[src/rtl/prefetch_pkg.sv]
// rtl/prefetch_pkg.sv - shared types and defaults for the instruction prefetch buffer
package prefetch_pkg;

  typedef enum logic [1:0] {
    IDLE    = 2'd0,
    REQ     = 2'd1,
    DISCARD = 2'd2
  } state_e;

  localparam int          DEF_DEPTH  = 4;
  localparam int          DEF_ADDR_W = 32;
  localparam int          DEF_DATA_W = 32;
  localparam logic [31:0] NOP_WORD   = 32'h0000_0000;

endpackage

[src/rtl/prefetch_fifo.sv]
// rtl/prefetch_fifo.sv - synchronous FIFO with flush; head entry read straight from storage
module prefetch_fifo
  import prefetch_pkg::*;
#(
  parameter int DEPTH = DEF_DEPTH,
  parameter int W     = DEF_ADDR_W + DEF_DATA_W
) (
  input  logic                       clk,
  input  logic                       rst_n,
  input  logic                       push_i,
  input  logic [W-1:0]               wdata_i,
  input  logic                       pop_i,
  input  logic                       flush_i,
  output logic [W-1:0]               rdata_o,
  output logic [$clog2(DEPTH):0]     count_o,
  output logic                       full_o,
  output logic                       empty_o
);

  localparam int PW = $clog2(DEPTH);
  localparam int CW = PW + 1;

  logic [W-1:0]  mem_q [DEPTH];
  logic [PW-1:0] wr_q, rd_q;
  logic [CW-1:0] cnt_q;
  logic          do_push, do_pop;

  assign empty_o = (cnt_q == '0);
  assign full_o  = (cnt_q == CW'(DEPTH));
  assign do_pop  = pop_i && !empty_o;
  // A push at full is only accepted when the same cycle frees a slot.
  assign do_push = push_i && (!full_o || do_pop);

  always_ff @(posedge clk or negedge rst_n) begin
    if (!rst_n) begin
      wr_q  <= '0;
      rd_q  <= '0;
      cnt_q <= '0;
    end else if (flush_i) begin
      wr_q  <= '0;
      rd_q  <= '0;
      cnt_q <= '0;
    end else begin
      if (do_push) wr_q <= wr_q + PW'(1);
      if (do_pop)  rd_q <= rd_q + PW'(1);
      cnt_q <= cnt_q + CW'(do_push) - CW'(do_pop);
    end
  end

  always_ff @(posedge clk) begin
    if (do_push && !flush_i) mem_q[wr_q] <= wdata_i;
  end

  assign rdata_o = mem_q[rd_q];
  assign count_o = cnt_q;

endmodule

[src/rtl/prefetch_buffer.sv]
// rtl/prefetch_buffer.sv - sequential instruction prefetcher: request FSM, fetch pointer and FIFO
module prefetch_buffer
  import prefetch_pkg::*;
#(
  parameter int                 DEPTH  = DEF_DEPTH,
  parameter int                 ADDR_W = DEF_ADDR_W,
  parameter int                 DATA_W = DEF_DATA_W,
  parameter logic [DATA_W-1:0]  NOP    = DATA_W'(NOP_WORD)
) (
  input  logic                     clk,
  input  logic                     reset,
  output logic                     mem_req,
  output logic [ADDR_W-1:0]        mem_addr,
  input  logic                     mem_ack,
  input  logic [DATA_W-1:0]        mem_rdata,
  input  logic                     redirect,
  input  logic [ADDR_W-1:0]        redirect_pc,
  input  logic                     advance,
  output logic [DATA_W-1:0]        prefetch,
  output logic [ADDR_W-1:0]        prefetch_pc,
  output logic                     prefetch_valid,
  output logic [$clog2(DEPTH):0]   count
);

  localparam int CW  = $clog2(DEPTH) + 1;
  localparam int CW1 = CW + 1;
  localparam int W   = ADDR_W + DATA_W;

  state_e            state_q, state_d;
  logic [ADDR_W-1:0] fpc_q, fpc_d;
  logic [ADDR_W-1:0] req_addr_q, req_addr_d;

  logic [W-1:0]      head;
  logic [CW-1:0]     cnt;
  logic              full, empty;
  logic              push, pop_eff;
  logic [ADDR_W-1:0] rpc, fpc_next;
  logic [CW1-1:0]    cnt_after;

  assign rpc       = {redirect_pc[ADDR_W-1:2], 2'b00};
  assign fpc_next  = fpc_q + ADDR_W'(4);
  assign push      = (state_q == REQ) && mem_ack && !redirect;
  assign pop_eff   = advance && !empty;
  assign cnt_after = CW1'(cnt) + CW1'(1) - CW1'(pop_eff);

  prefetch_fifo #(.DEPTH(DEPTH), .W(W)) u_fifo (
    .clk     (clk),
    .rst_n   (reset),
    .push_i  (push),
    .wdata_i ({fpc_q, mem_rdata}),
    .pop_i   (advance),
    .flush_i (redirect),
    .rdata_o (head),
    .count_o (cnt),
    .full_o  (full),
    .empty_o (empty)
  );

  always_comb begin
    state_d    = state_q;
    fpc_d      = fpc_q;
    req_addr_d = req_addr_q;
    unique case (state_q)
      IDLE: begin
        if (redirect) begin
          fpc_d = rpc;
        end else if (cnt < CW'(DEPTH)) begin
          state_d    = REQ;
          req_addr_d = fpc_q;
        end
      end
      REQ: begin
        if (redirect) begin
          // An issued request cannot be withdrawn; DISCARD absorbs its ack.
          fpc_d   = rpc;
          state_d = mem_ack ? IDLE : DISCARD;
        end else if (mem_ack) begin
          fpc_d = fpc_next;
          if (cnt_after < CW1'(DEPTH)) begin
            req_addr_d = fpc_next;
          end else begin
            state_d = IDLE;
          end
        end
      end
      DISCARD: begin
        if (redirect) fpc_d = rpc;
        if (mem_ack) state_d = IDLE;
      end
      default: state_d = IDLE;
    endcase
  end

  always_ff @(posedge clk or negedge reset) begin
    if (!reset) begin
      state_q    <= IDLE;
      fpc_q      <= '0;
      req_addr_q <= '0;
    end else begin
      state_q    <= state_d;
      fpc_q      <= fpc_d;
      req_addr_q <= req_addr_d;
    end
  end

  assign mem_req        = (state_q != IDLE);
  assign mem_addr       = req_addr_q;
  assign prefetch_valid = !empty;
  assign prefetch       = empty ? NOP : head[DATA_W-1:0];
  assign prefetch_pc    = empty ? '0 : head[W-1:DATA_W];
  assign count          = cnt;

endmodule
[config.mk]
export PLATFORM = asap7
export DESIGN_NAME = prefetch_buffer
export DESIGN_NICKNAME = d
export VERILOG_FILES = /design/src/rtl/prefetch_pkg.sv /design/src/rtl/prefetch_fifo.sv /design/src/rtl/prefetch_buffer.sv
export SDC_FILE = /design/constraint.sdc
export NUM_CORES = 1
export LEC_CHECK = 0
export BUFFER_PORTS_ARGS = -buffer_cell BUFx2_ASAP7_75t_R
export CAP_MARGIN = 5
export CORE_MARGIN = 1
export CORE_UTILIZATION = 53
export CORNER = BC
export CTS_BUF_LIST = BUFx8_ASAP7_75t_R
export CTS_CLUSTER_SIZE = 24
export DETAILED_ROUTE_END_ITERATION = 10
export PLACE_DENSITY = 0.77
export SYNTH_ARGS = -nofsm -noshare
export SYNTH_HDL_FRONTEND = slang
export SYNTH_SLANG_ARGS = --single-unit
[constraint.sdc]
# times in ps, capacitances in fF
create_clock -name clk -period 310 [get_ports clk]
set_input_delay 15.5 -clock clk [delete_from_list [all_inputs] [get_ports clk]]
set_output_delay 15.5 -clock clk [all_outputs]
set_load 1 [all_outputs]
==> flow_summary.yaml, run 1 <==
run_status:
  status: "complete, but fails checks"
  failed_checks: "setup timing"
die:
  dieArea_sq_um: 522.8
  die_w_um: 22.87
  core_sq_um: 426.6
  num_rows: 76
  die_h_um: 22.87
  ios: 170
  start_util_pct: 54.09
finish:
  design_area_sq_um: 268.2
  area_delta_synth_final_pct: 16.24
  fillers: 2208
  nNetsFinal: 2233
  drive_above_1_share_pct: 45.46
  antenna_cells: 0
power_and_ir_drop:
  p_leak_nw: 166.9
  vdd.ir_drop.worst_mv: 10.31
  p_per_area_nw_per_um2: 25330
critical_path:
  critPathKind: "flop to flop"
  crit_arrival_ps: 368
  endpoint_kind: "flop"
  required_ps: 365
  cp_max_fo: 70
  worst_setup_path_start_kind: "flop"
grt:
  grt_usage_pct: 11.32
  grt_pass1_wl_um: 7920
  grt_max_degree: 148
  grt_overflow: 0
  grt_pass1_vias: 15930
yosys:
  netlist_instances: 1787
  syn_area_sq_um: 230.7
  synth_common_cells: "NAND2x1 (272), DFFHQNx1 (248), OA21x2 (228)"
  avgSynthCellArea_sq_um: 0.1291
  synthFlopType: "DFFHQNx1"
  synth.distinct_cells: 35
  yosys.area.top_type: "DFFHQNx1"
  ys_seq_area_share_pct: 42.68
  yosysTopAreaCellShare_pct: 31.34
  synth_top_cells_by_area: "DFFHQNx1 (31%), DFFASRHQNx1 (11%), NAND2x1 (10%), OA21x2 (10%), OA211x2 (6.6%)"
  synth_most_common_cell: "NAND2x1"
  ys_ff_latch: 317
  async_reset_ff_share_pct: 21.77
  yosysWarnings: 1
clock_tree:
  clock_path_buffers: 3
  cts_tree: "built"
  clockRootBuffer: "BUFx8"
  clk_pin_slew_worst_paths_ps: 12
  cts_htree_levels: 2
  worstSkewPairLatency_ps: 64
  cts_made_buffers: 38
  cts_setup_buffers: 0
  clock-sinks: 317
timing:
  worst_slack_ps: -2.677
  min_period_ps: 312.7
  fin_worst_skew_ps: 3.993
  slew_headroom_pct: 24.71
  fin_crit_sh_pct: 100.9
  setup_tns_ps: -2.677
  final_hold_viol_count: 0
  rsz0062_at_grt: "false"
  max_freq_mhz: 3198
  drv_slew: 0
  setup_viol: 1
  worst_pin_slew_ps: 240.9
  hold_ws_ps: 2.956
routing:
  wl_per_cell_um: 2.104
  ant_nets: 0
  via_count: 16940
  vias_per_cell: 7.224
  drt_iter0_drc: 427
  dr.pass1.iters: 4
  routed_wl_um: 4933
  drc: 0
hold_path:
  min_path_type: "primary input to flop"
job:
  drv_cap: 0
place:
  io_buffers: 163
  placed_cell_area_sq_um: 243.7
  dp_hpwl_um: 3092
  place_congestion: 0.5430
-- cell families (layout without fill, tap and decap cells) --
| kind of cell | Yosys count | after routing | synth area share [%] |
|---|---|---|---|
| AO/OA/AOI/OAI | 587 | 587 | 27.51 |
| AND/OR/NAND/NOR | 533 | 533 | 20.52 |
| buffers and inverters | 336 | 671 | 8.404 |
| flip-flops | 317 | 317 | 42.68 |
| XOR/XNOR | 11 | 11 | 0.7646 |
| other | 2 | 73 | 0.03791 |
| adder cells (fa/ha/maj) | 1 | 1 | 0.08846 |
-- routing by layer --
metal / GRT usage (%) / up-vias / routed length (um)
M1: - / 6619 / -
M2: 26.76 / 9190 / 1866
M3: 23.44 / 1003 / 2447
M4: 2.632 / 129 / 511
M5: 2.173 / 0 / 108
M6: 0 / 0 / 0
M7: 0 / - / 0
-- placed cells by master, fill, tap and decap left out, drive strengths merged, types with 4 or more instances in the layout --
cell,count
BUF,457
NAND2,272
DFFHQN,248
OA21,228
INV,214
AND2,132
OA211,131
AO21,103
DFFASRHQN,69
TIEHI,69
AOI21,60
AND3,31
OR3,31
OAI21,22
NOR2,21
OR4,19
OR2,17
AO221,11
AO22,10
AOI22,9
XNOR2,9
OAI22,7
TIELO,4
-- sequential cells by signal, summed over array words and instances (netlist names) --
| name | cells |
|---|---|
| state_q | 2 |
| u_fifo.count_o | 3 |
| mem_addr | 30 |
| fpc_q | 30 |
| u_fifo.wr_q | 2 |
| u_fifo.rd_q | 2 |
| u_fifo.mem_q | 248 |
-- cell type report --
type	instances	area [sq um]	share of cell area (%)
Inverter	188	8.223	3.066
Multi-Input combinational cell	1132	113.0	42.15
Tie cell	73	3.193	1.190
Timing Repair Buffer	413	31.83	11.87
Clock inverter	26	1.327	0.4947
Tap cell	152	4.432	1.653
Clock buffer	44	7.698	2.870
Sequential cell	317	98.47	36.71
-- path summary, 6_finish.rpt --
kind,startpoint,end,slack [ps],depth (start not counted)
worst max-delay path,state_q[0]$_DFFE_PN0P_,u_fifo.mem_q[2][17]$_DFFE_PP_,-3,6
worst min-delay path,redirect_pc[11],fpc_q[11]$_DFFE_PN0P_,3,5
worst max register to register,state_q[0]$_DFFE_PN0P_,u_fifo.mem_q[2][17]$_DFFE_PP_,-3,6
worst min register to register,mem_addr[23]$_DFFE_PN0P_,mem_addr[23]$_DFFE_PN0P_,40,1
max in group asynchronous,reset,mem_addr[24]$_DFFE_PN0P_,250,2
min in group asynchronous,reset,mem_addr[5]$_DFFE_PN0P_,6,2
-- power breakdown --
part | total, mW | switching (mW) | internal (mW)
sequential | 2.61 | 0.347 | 2.27
combinational | 2.95 | 1.26 | 1.69
clock | 1.23 | 0.572 | 0.662
total | 6.79 | 2.18 | 4.62
-- metrics by stage --
stage	power [mW]	util (%)	instances	setup WS (ps)
2_1_floorplan	4.878	-	1858	62.93
3_3_place_gp	5.480	57.12	2063	46.42
3_5_place_dp	5.511	57.12	2063	45.57
4_1_cts	6.816	62.86	2345	23.91
5_1_grt	7.028	62.87	2345	11.79
6_report	6.794	62.87	2345	-2.677
-- critical path, cell delays in order, from the launching register on --
cell and delay (ps):
DFFASRHQNx1 69, OR3x1 44, OR4x2 39, BUFx6f 22
NAND2x1 30, OA21x2 19, BUFx2 14
-- repair_timing --
action	CTS	global route
endpoints found under the setup margin	0	3
resized for setup	0	1
hold buffers	212	0
hold endpoints to repair	169	0
Power figures use the tool's default switching activity.
==> inputs of run 2 (changes only) <==
- SKIP_CTS_REPAIR_TIMING: default -> 1
==> run 2 against run 1 <==
Non-clock buffer count down 2. Flip-flop and latch count unchanged. Via count rose by 0.44%. Sequential power is essentially flat. Combinational power about the same. Clock power about the same. Cell count about the same. Hold slack worse by 6.5 ps. Die area did not move. Design area barely moved. Register-to-register slack improved by 9 ps. The flow finishes with violations (hold timing). Routed wire length is 0.22% higher.
==> flow_summary.yaml, run 2 (same netlist as run 1, synthesis figures left out) <==
power_and_ir_drop:
  p_total_mw: 6.795
  p_per_area_nw_per_um2: 25350
  p_leak_nw: 166.9
  vdd.ir_drop.worst_mv: 9.222
clock_tree:
  cts_made_buffers: 38
  worstSkewPairLatency_ps: 64
  cts_tree: "built"
  clockRootBuffer: "BUFx8"
  cts_htree_levels: 2
  clk_pin_slew_worst_paths_ps: 12
  clock-sinks: 317
  clock_path_buffers: 3
finish:
  antenna_cells: 0
  drive_above_1_share_pct: 45.41
  final_common_cell: "BUFx2"
  largest_reg_flops: 248
  final_cell_mix: "BUFx2 (373), NAND2x1 (271), DFFHQNx1 (248), OA21x2 (228), INVx1 (205)"
  regMostFlops: "u_fifo.mem_q"
  nNetsFinal: 2231
  finish.cell_count_without_fillers: 2343
  area_delta_synth_final_pct: 16.18
place:
  io_buffers: 163
  place_congestion: 0.5430
  dp_cells: 2063
  dp_hpwl_um: 3092
critical_path:
  worst_setup_path_start_kind: "flop"
  path_buf_inv: 1
  crit_arrival_ps: 356
  cp_slowest_cell: "DFFASRHQNx1"
  critPathKind: "flop to flop"
  crit_family: "simple AND/OR/NAND/NOR gates"
  path_cells: "OR3x1 > OR4x2 > BUFx6f > NAND2x1 > OA21x2"
  required_ps: 363
  endpoint_kind: "flop"
  cp_max_fo: 70
  slowest_delay_ps: 69
timing:
  final_hold_viol_count: 6
  hold_ws_ps: -3.591
  worst_pin_slew_ps: 241.7
  fin_crit_sh_pct: 97.82
  drv_slew: 0
  setup_viol: 0
  max_freq_mhz: 3298
  fin_worst_skew_ps: 4.274
  slew_headroom_pct: 24.46
  min_period_ps: 303.2
die:
  die_w_um: 22.87
  start_util_pct: 54.09
  dieArea_sq_um: 522.8
  num_rows: 76
  core_sq_um: 426.6
  ios: 170
  die_h_um: 22.87
routing:
  drt_iter0_drc: 371
  wl_m4_um: 528
  via_count: 17020
  dr.pass1.iters: 4
  m3WireLength_um: 2443
  wl_per_cell_um: 2.110
  vias_per_cell: 7.262
  wl_m2_um: 1864
  drc: 0
  routed_wl_um: 4944
  ant_nets: 0
run_status:
  status: "complete, but fails checks"
  failed_checks: "hold timing"
grt:
  grt_overflow: 0
  grt_usage_pct: 10.93
  grt_pass1_vias: 14850
  grt_max_degree: 148
  grt_pass1_wl_um: 7581
hold_path:
  min_path_type: "primary input to asynchronous set/reset pin"
job:
  drv_cap: 0
## run 2: final cells by class
| type | instances | area, sq um |
|---|---|---|
| tap | 152 | 4.432 |
| sequential | 317 | 98.47 |
| inverter | 188 | 8.223 |
| fill | 2205 | 158.5 |
| clock inverter | 26 | 1.327 |
| multi-input combinational | 1132 | 113.0 |
| clock buffer | 44 | 7.698 |
| tie | 73 | 3.193 |
| timing repair buffer | 411 | 31.68 |
## run 2: metal layers
| metal | part of all wire [%] | global-route usage (%) |
|---|---|---|
| M7 | 0 | 0 |
| M6 | 0 | 0 |
| M5 | 2.2 | 2.288 |
| M4 | 11 | 2.919 |
| M3 | 49 | 21.98 |
| M2 | 38 | 26.08 |
## run 2: metrics by stage
step	TNS, ps	setup WS (ps)	utilization, %	area, sq um	hold WS (ps)
after global placement	0	46.42	57.12	243.7	31.63
final	0	6.757	62.84	268.1	-3.591
after detailed placement	0	45.57	57.12	243.7	31.83
after floorplan	0	62.93	-	233.8	-1.404
after global routing	-19.00	-5.270	62.84	268.1	0.4433
after CTS	0	23.91	59.23	252.7	-37.06
## run 2: worst paths after layout
path                                           from                            end  slack, ps  cells after the start
setup / recovery             state_q[0]$_DFFE_PN0P_  u_fifo.mem_q[2][19]$_DFFE_PP_          7                      5
hold reg to reg            mem_addr[23]$_DFFE_PN0P_       mem_addr[23]$_DFFE_PN0P_         40                      1
setup reg to reg             state_q[0]$_DFFE_PN0P_  u_fifo.mem_q[2][19]$_DFFE_PP_          7                      5
max in group asynchronous                     reset       mem_addr[24]$_DFFE_PN0P_        263                      1
hold / removal                                reset        mem_addr[4]$_DFFE_PN0P_         -4                      1
min in group clk                           redirect    u_fifo.count_o[0]$_DFF_PN0_          3                      5
## run 2: power breakdown
part / internal (mW) / total, mW / switching [mW]
logic: 1.69 / 2.95 / 1.26
clock network: 0.662 / 1.23 / 0.571
registers: 2.27 / 2.61 / 0.347
==> inputs of run 3 (changes only) <==
- GPL_TIMING_DRIVEN: default -> 0
- clock period: 310 -> 334 ps (I/O delays scaled with it)
==> run 3 against run 2 <==
The run still ends with hold timing unresolved. Clock-buffer cell count increased by 2. Cell count increased by 4.0%. Via count increased by 5.6%. Clock power decreased by 5%. Power decreased by 5.9%. Sequential share of layout area decreased by 0.74 points. Worst setup slack improved by 47 ps. Critical path type is now flop to output pin. Register-to-register slack improved by 60 ps. Non-clock buffer count increased by 95. Routed wire length increased by 14%. Sequential power decreased by 8.4%.
==> flow_summary.yaml, run 3 (same netlist as run 1, synthesis figures left out) <==
run_status:
  status: "complete, but fails checks"
  failed_checks: "hold timing"
clock_tree:
  clock_path_buffers: 3
  worstSkewPairLatency_ps: 64
  clk_pin_slew_worst_paths_ps: 12
  clock-sinks: 317
  cts_tree: "built"
  cts_htree_levels: 2
  cts_made_buffers: 38
  clockRootBuffer: "BUFx8"
timing:
  drv_slew: 0
  fin_worst_skew_ps: 4.410
  rsz0062_at_grt: "false"
  worst_slack_ps: 54.06
  worst_pin_slew_ps: 243.2
  final_hold_viol_count: 5
  max_freq_mhz: 3572
  min_period_ps: 279.9
  slew_headroom_pct: 23.98
  hold_ws_ps: -1.680
  setup_viol: 0
  fin_crit_sh_pct: 83.82
  setup_tns_ps: 0
finish:
  antenna_cells: 0
  regMostFlops: "u_fifo.mem_q"
  final_util_pct: 64.13
  drive_above_1_share_pct: 47.44
  design_area_sq_um: 273.6
  final_common_cell: "BUFx2"
  nNetsFinal: 2326
  final_cell_mix: "BUFx2 (500), NAND2x1 (272), DFFHQNx1 (248), OA21x2 (228), INVx1 (204)"
  finish.cell_count_without_fillers: 2437
  largest_reg_flops: 248
  area_delta_synth_final_pct: 18.57
routing:
  m3WireLength_um: 2860
  topRoutingLayerUsed: "M5"
  drc: 0
  wl_per_cell_um: 2.311
  ant_nets: 0
  via_count: 17960
  vias_per_cell: 7.371
  routed_wl_um: 5633
  dr.pass1.iters: 4
  wl_m4_um: 595
  wl_m2_um: 2063
  drt_iter0_drc: 410
die:
  die_h_um: 22.87
  core_sq_um: 426.6
  num_rows: 76
  ios: 170
  start_util_pct: 54.09
  dieArea_sq_um: 522.8
  die_w_um: 22.87
critical_path:
  worst_setup_path_start_kind: "flop"
  cp_slowest_cell: "DFFASRHQNx1"
  cp_max_fo: 10
  reg2reg_from: "fpc_q[5]$_DFFE_PN0P_"
  required_ps: 317
  slowest_delay_ps: 39
  path_cells: "BUFx2 > BUFx2 > BUFx2 > NAND2x1 > OA211x2 > OA21x2 > BUFx2"
  critPathKind: "flop to output pin"
  crit_arrival_ps: 263
  endpoint_kind: "output pin"
  cp_common_cell: "BUFx2"
  startpoint: "u_fifo.rd_q[0]$_DFFE_PN0P_"
hold_path:
  min_path_type: "primary input to asynchronous set/reset pin"
grt:
  grt_overflow: 0
  grt_usage_pct: 12.32
  grt_pass1_wl_um: 8339
  grt_pass1_vias: 15400
  grt_max_degree: 70
power_and_ir_drop:
  p_per_area_nw_per_um2: 23360
  p_int_mw: 4.312
  p_clk_share_pct: 18.3
  combPwrFrac_pct: 44.3
  p_total_mw: 6.391
  p_leak_nw: 171.3
  swShare_pct: 32.54
  switching_power_mw: 2.080
  pwr-share-seq_pct: 37.4
  vdd.ir_drop.worst_mv: 9.290
job:
  drv_cap: 0
place:
  dp_hpwl_um: 3969
  dp_slack_ps: 74.37
  placed_cell_area_sq_um: 250.1
  place_congestion: 0.5847
  dp_cells: 2172
  io_buffers: 162
-- run 3: cell count changes in the layout (fill, tap and decap cells not counted), sizes merged --
cell  previous run  this run
INV            214       211
BUF            455       552
-- run 3: worst paths after layout --
| check | endpoint | slack (ps) | depth (start not counted) |
|---|---|---|---|
| worst max register to register | fpc_q[25]$_DFFE_PN0P_ | 67 | 8 |
| max in group asynchronous | mem_addr[28]$_DFFE_PN0P_ | 284 | 1 |
| worst min register to register | mem_addr[23]$_DFFE_PN0P_ | 39 | 1 |
| min in group clk | u_fifo.rd_q[0]$_DFFE_PN0P_ | 2 | 4 |
| worst min-delay path | mem_addr[9]$_DFFE_PN0P_ | -2 | 1 |
| worst max-delay path | prefetch_pc[19] | 54 | 7 |
-- run 3: final cells by class --
class / count / area [sq um]
sequential: 317 / 98.47
buffer: 148 / 11.17
timing repair buffer: 358 / 26.10
clock inverter: 23 / 1.166
fill: 2190 / 153.0
tap: 152 / 4.432
multi-input combinational: 1132 / 112.8
inverter: 188 / 8.223
tie: 73 / 3.193
clock buffer: 46 / 8.048
-- run 3: power by group through the flow --
stage / Combinational, mW / Sequential [mW] / Clock (mW)
CTS: 2.76 / 2.39 / 1.17
floorplan: 2.13 / 2.40 / 0
finish: 2.83 / 2.39 / 1.17
detailed placement: 2.75 / 2.43 / 0
global placement: 2.73 / 2.43 / 0
global route: 2.95 / 2.41 / 1.22
-- run 3: worst max-delay path, delay by kind of cell (launching register included) --
| family | cells | cell delay (ps) |
|---|---|---|
| flops | 1 | 39 |
| buf+inv | 4 | 101 |
| simple gates | 1 | 9 |
| compound gates | 2 | 44 |
-- run 3: per-layer routing --
layer / up-vias / GRT usage, %
M7: - / 0
M5: 0 / 2.013
M1: 6805 / -
M4: 144 / 2.603
M2: 9803 / 29.07
M3: 1211 / 26.01
M6: 0 / 0
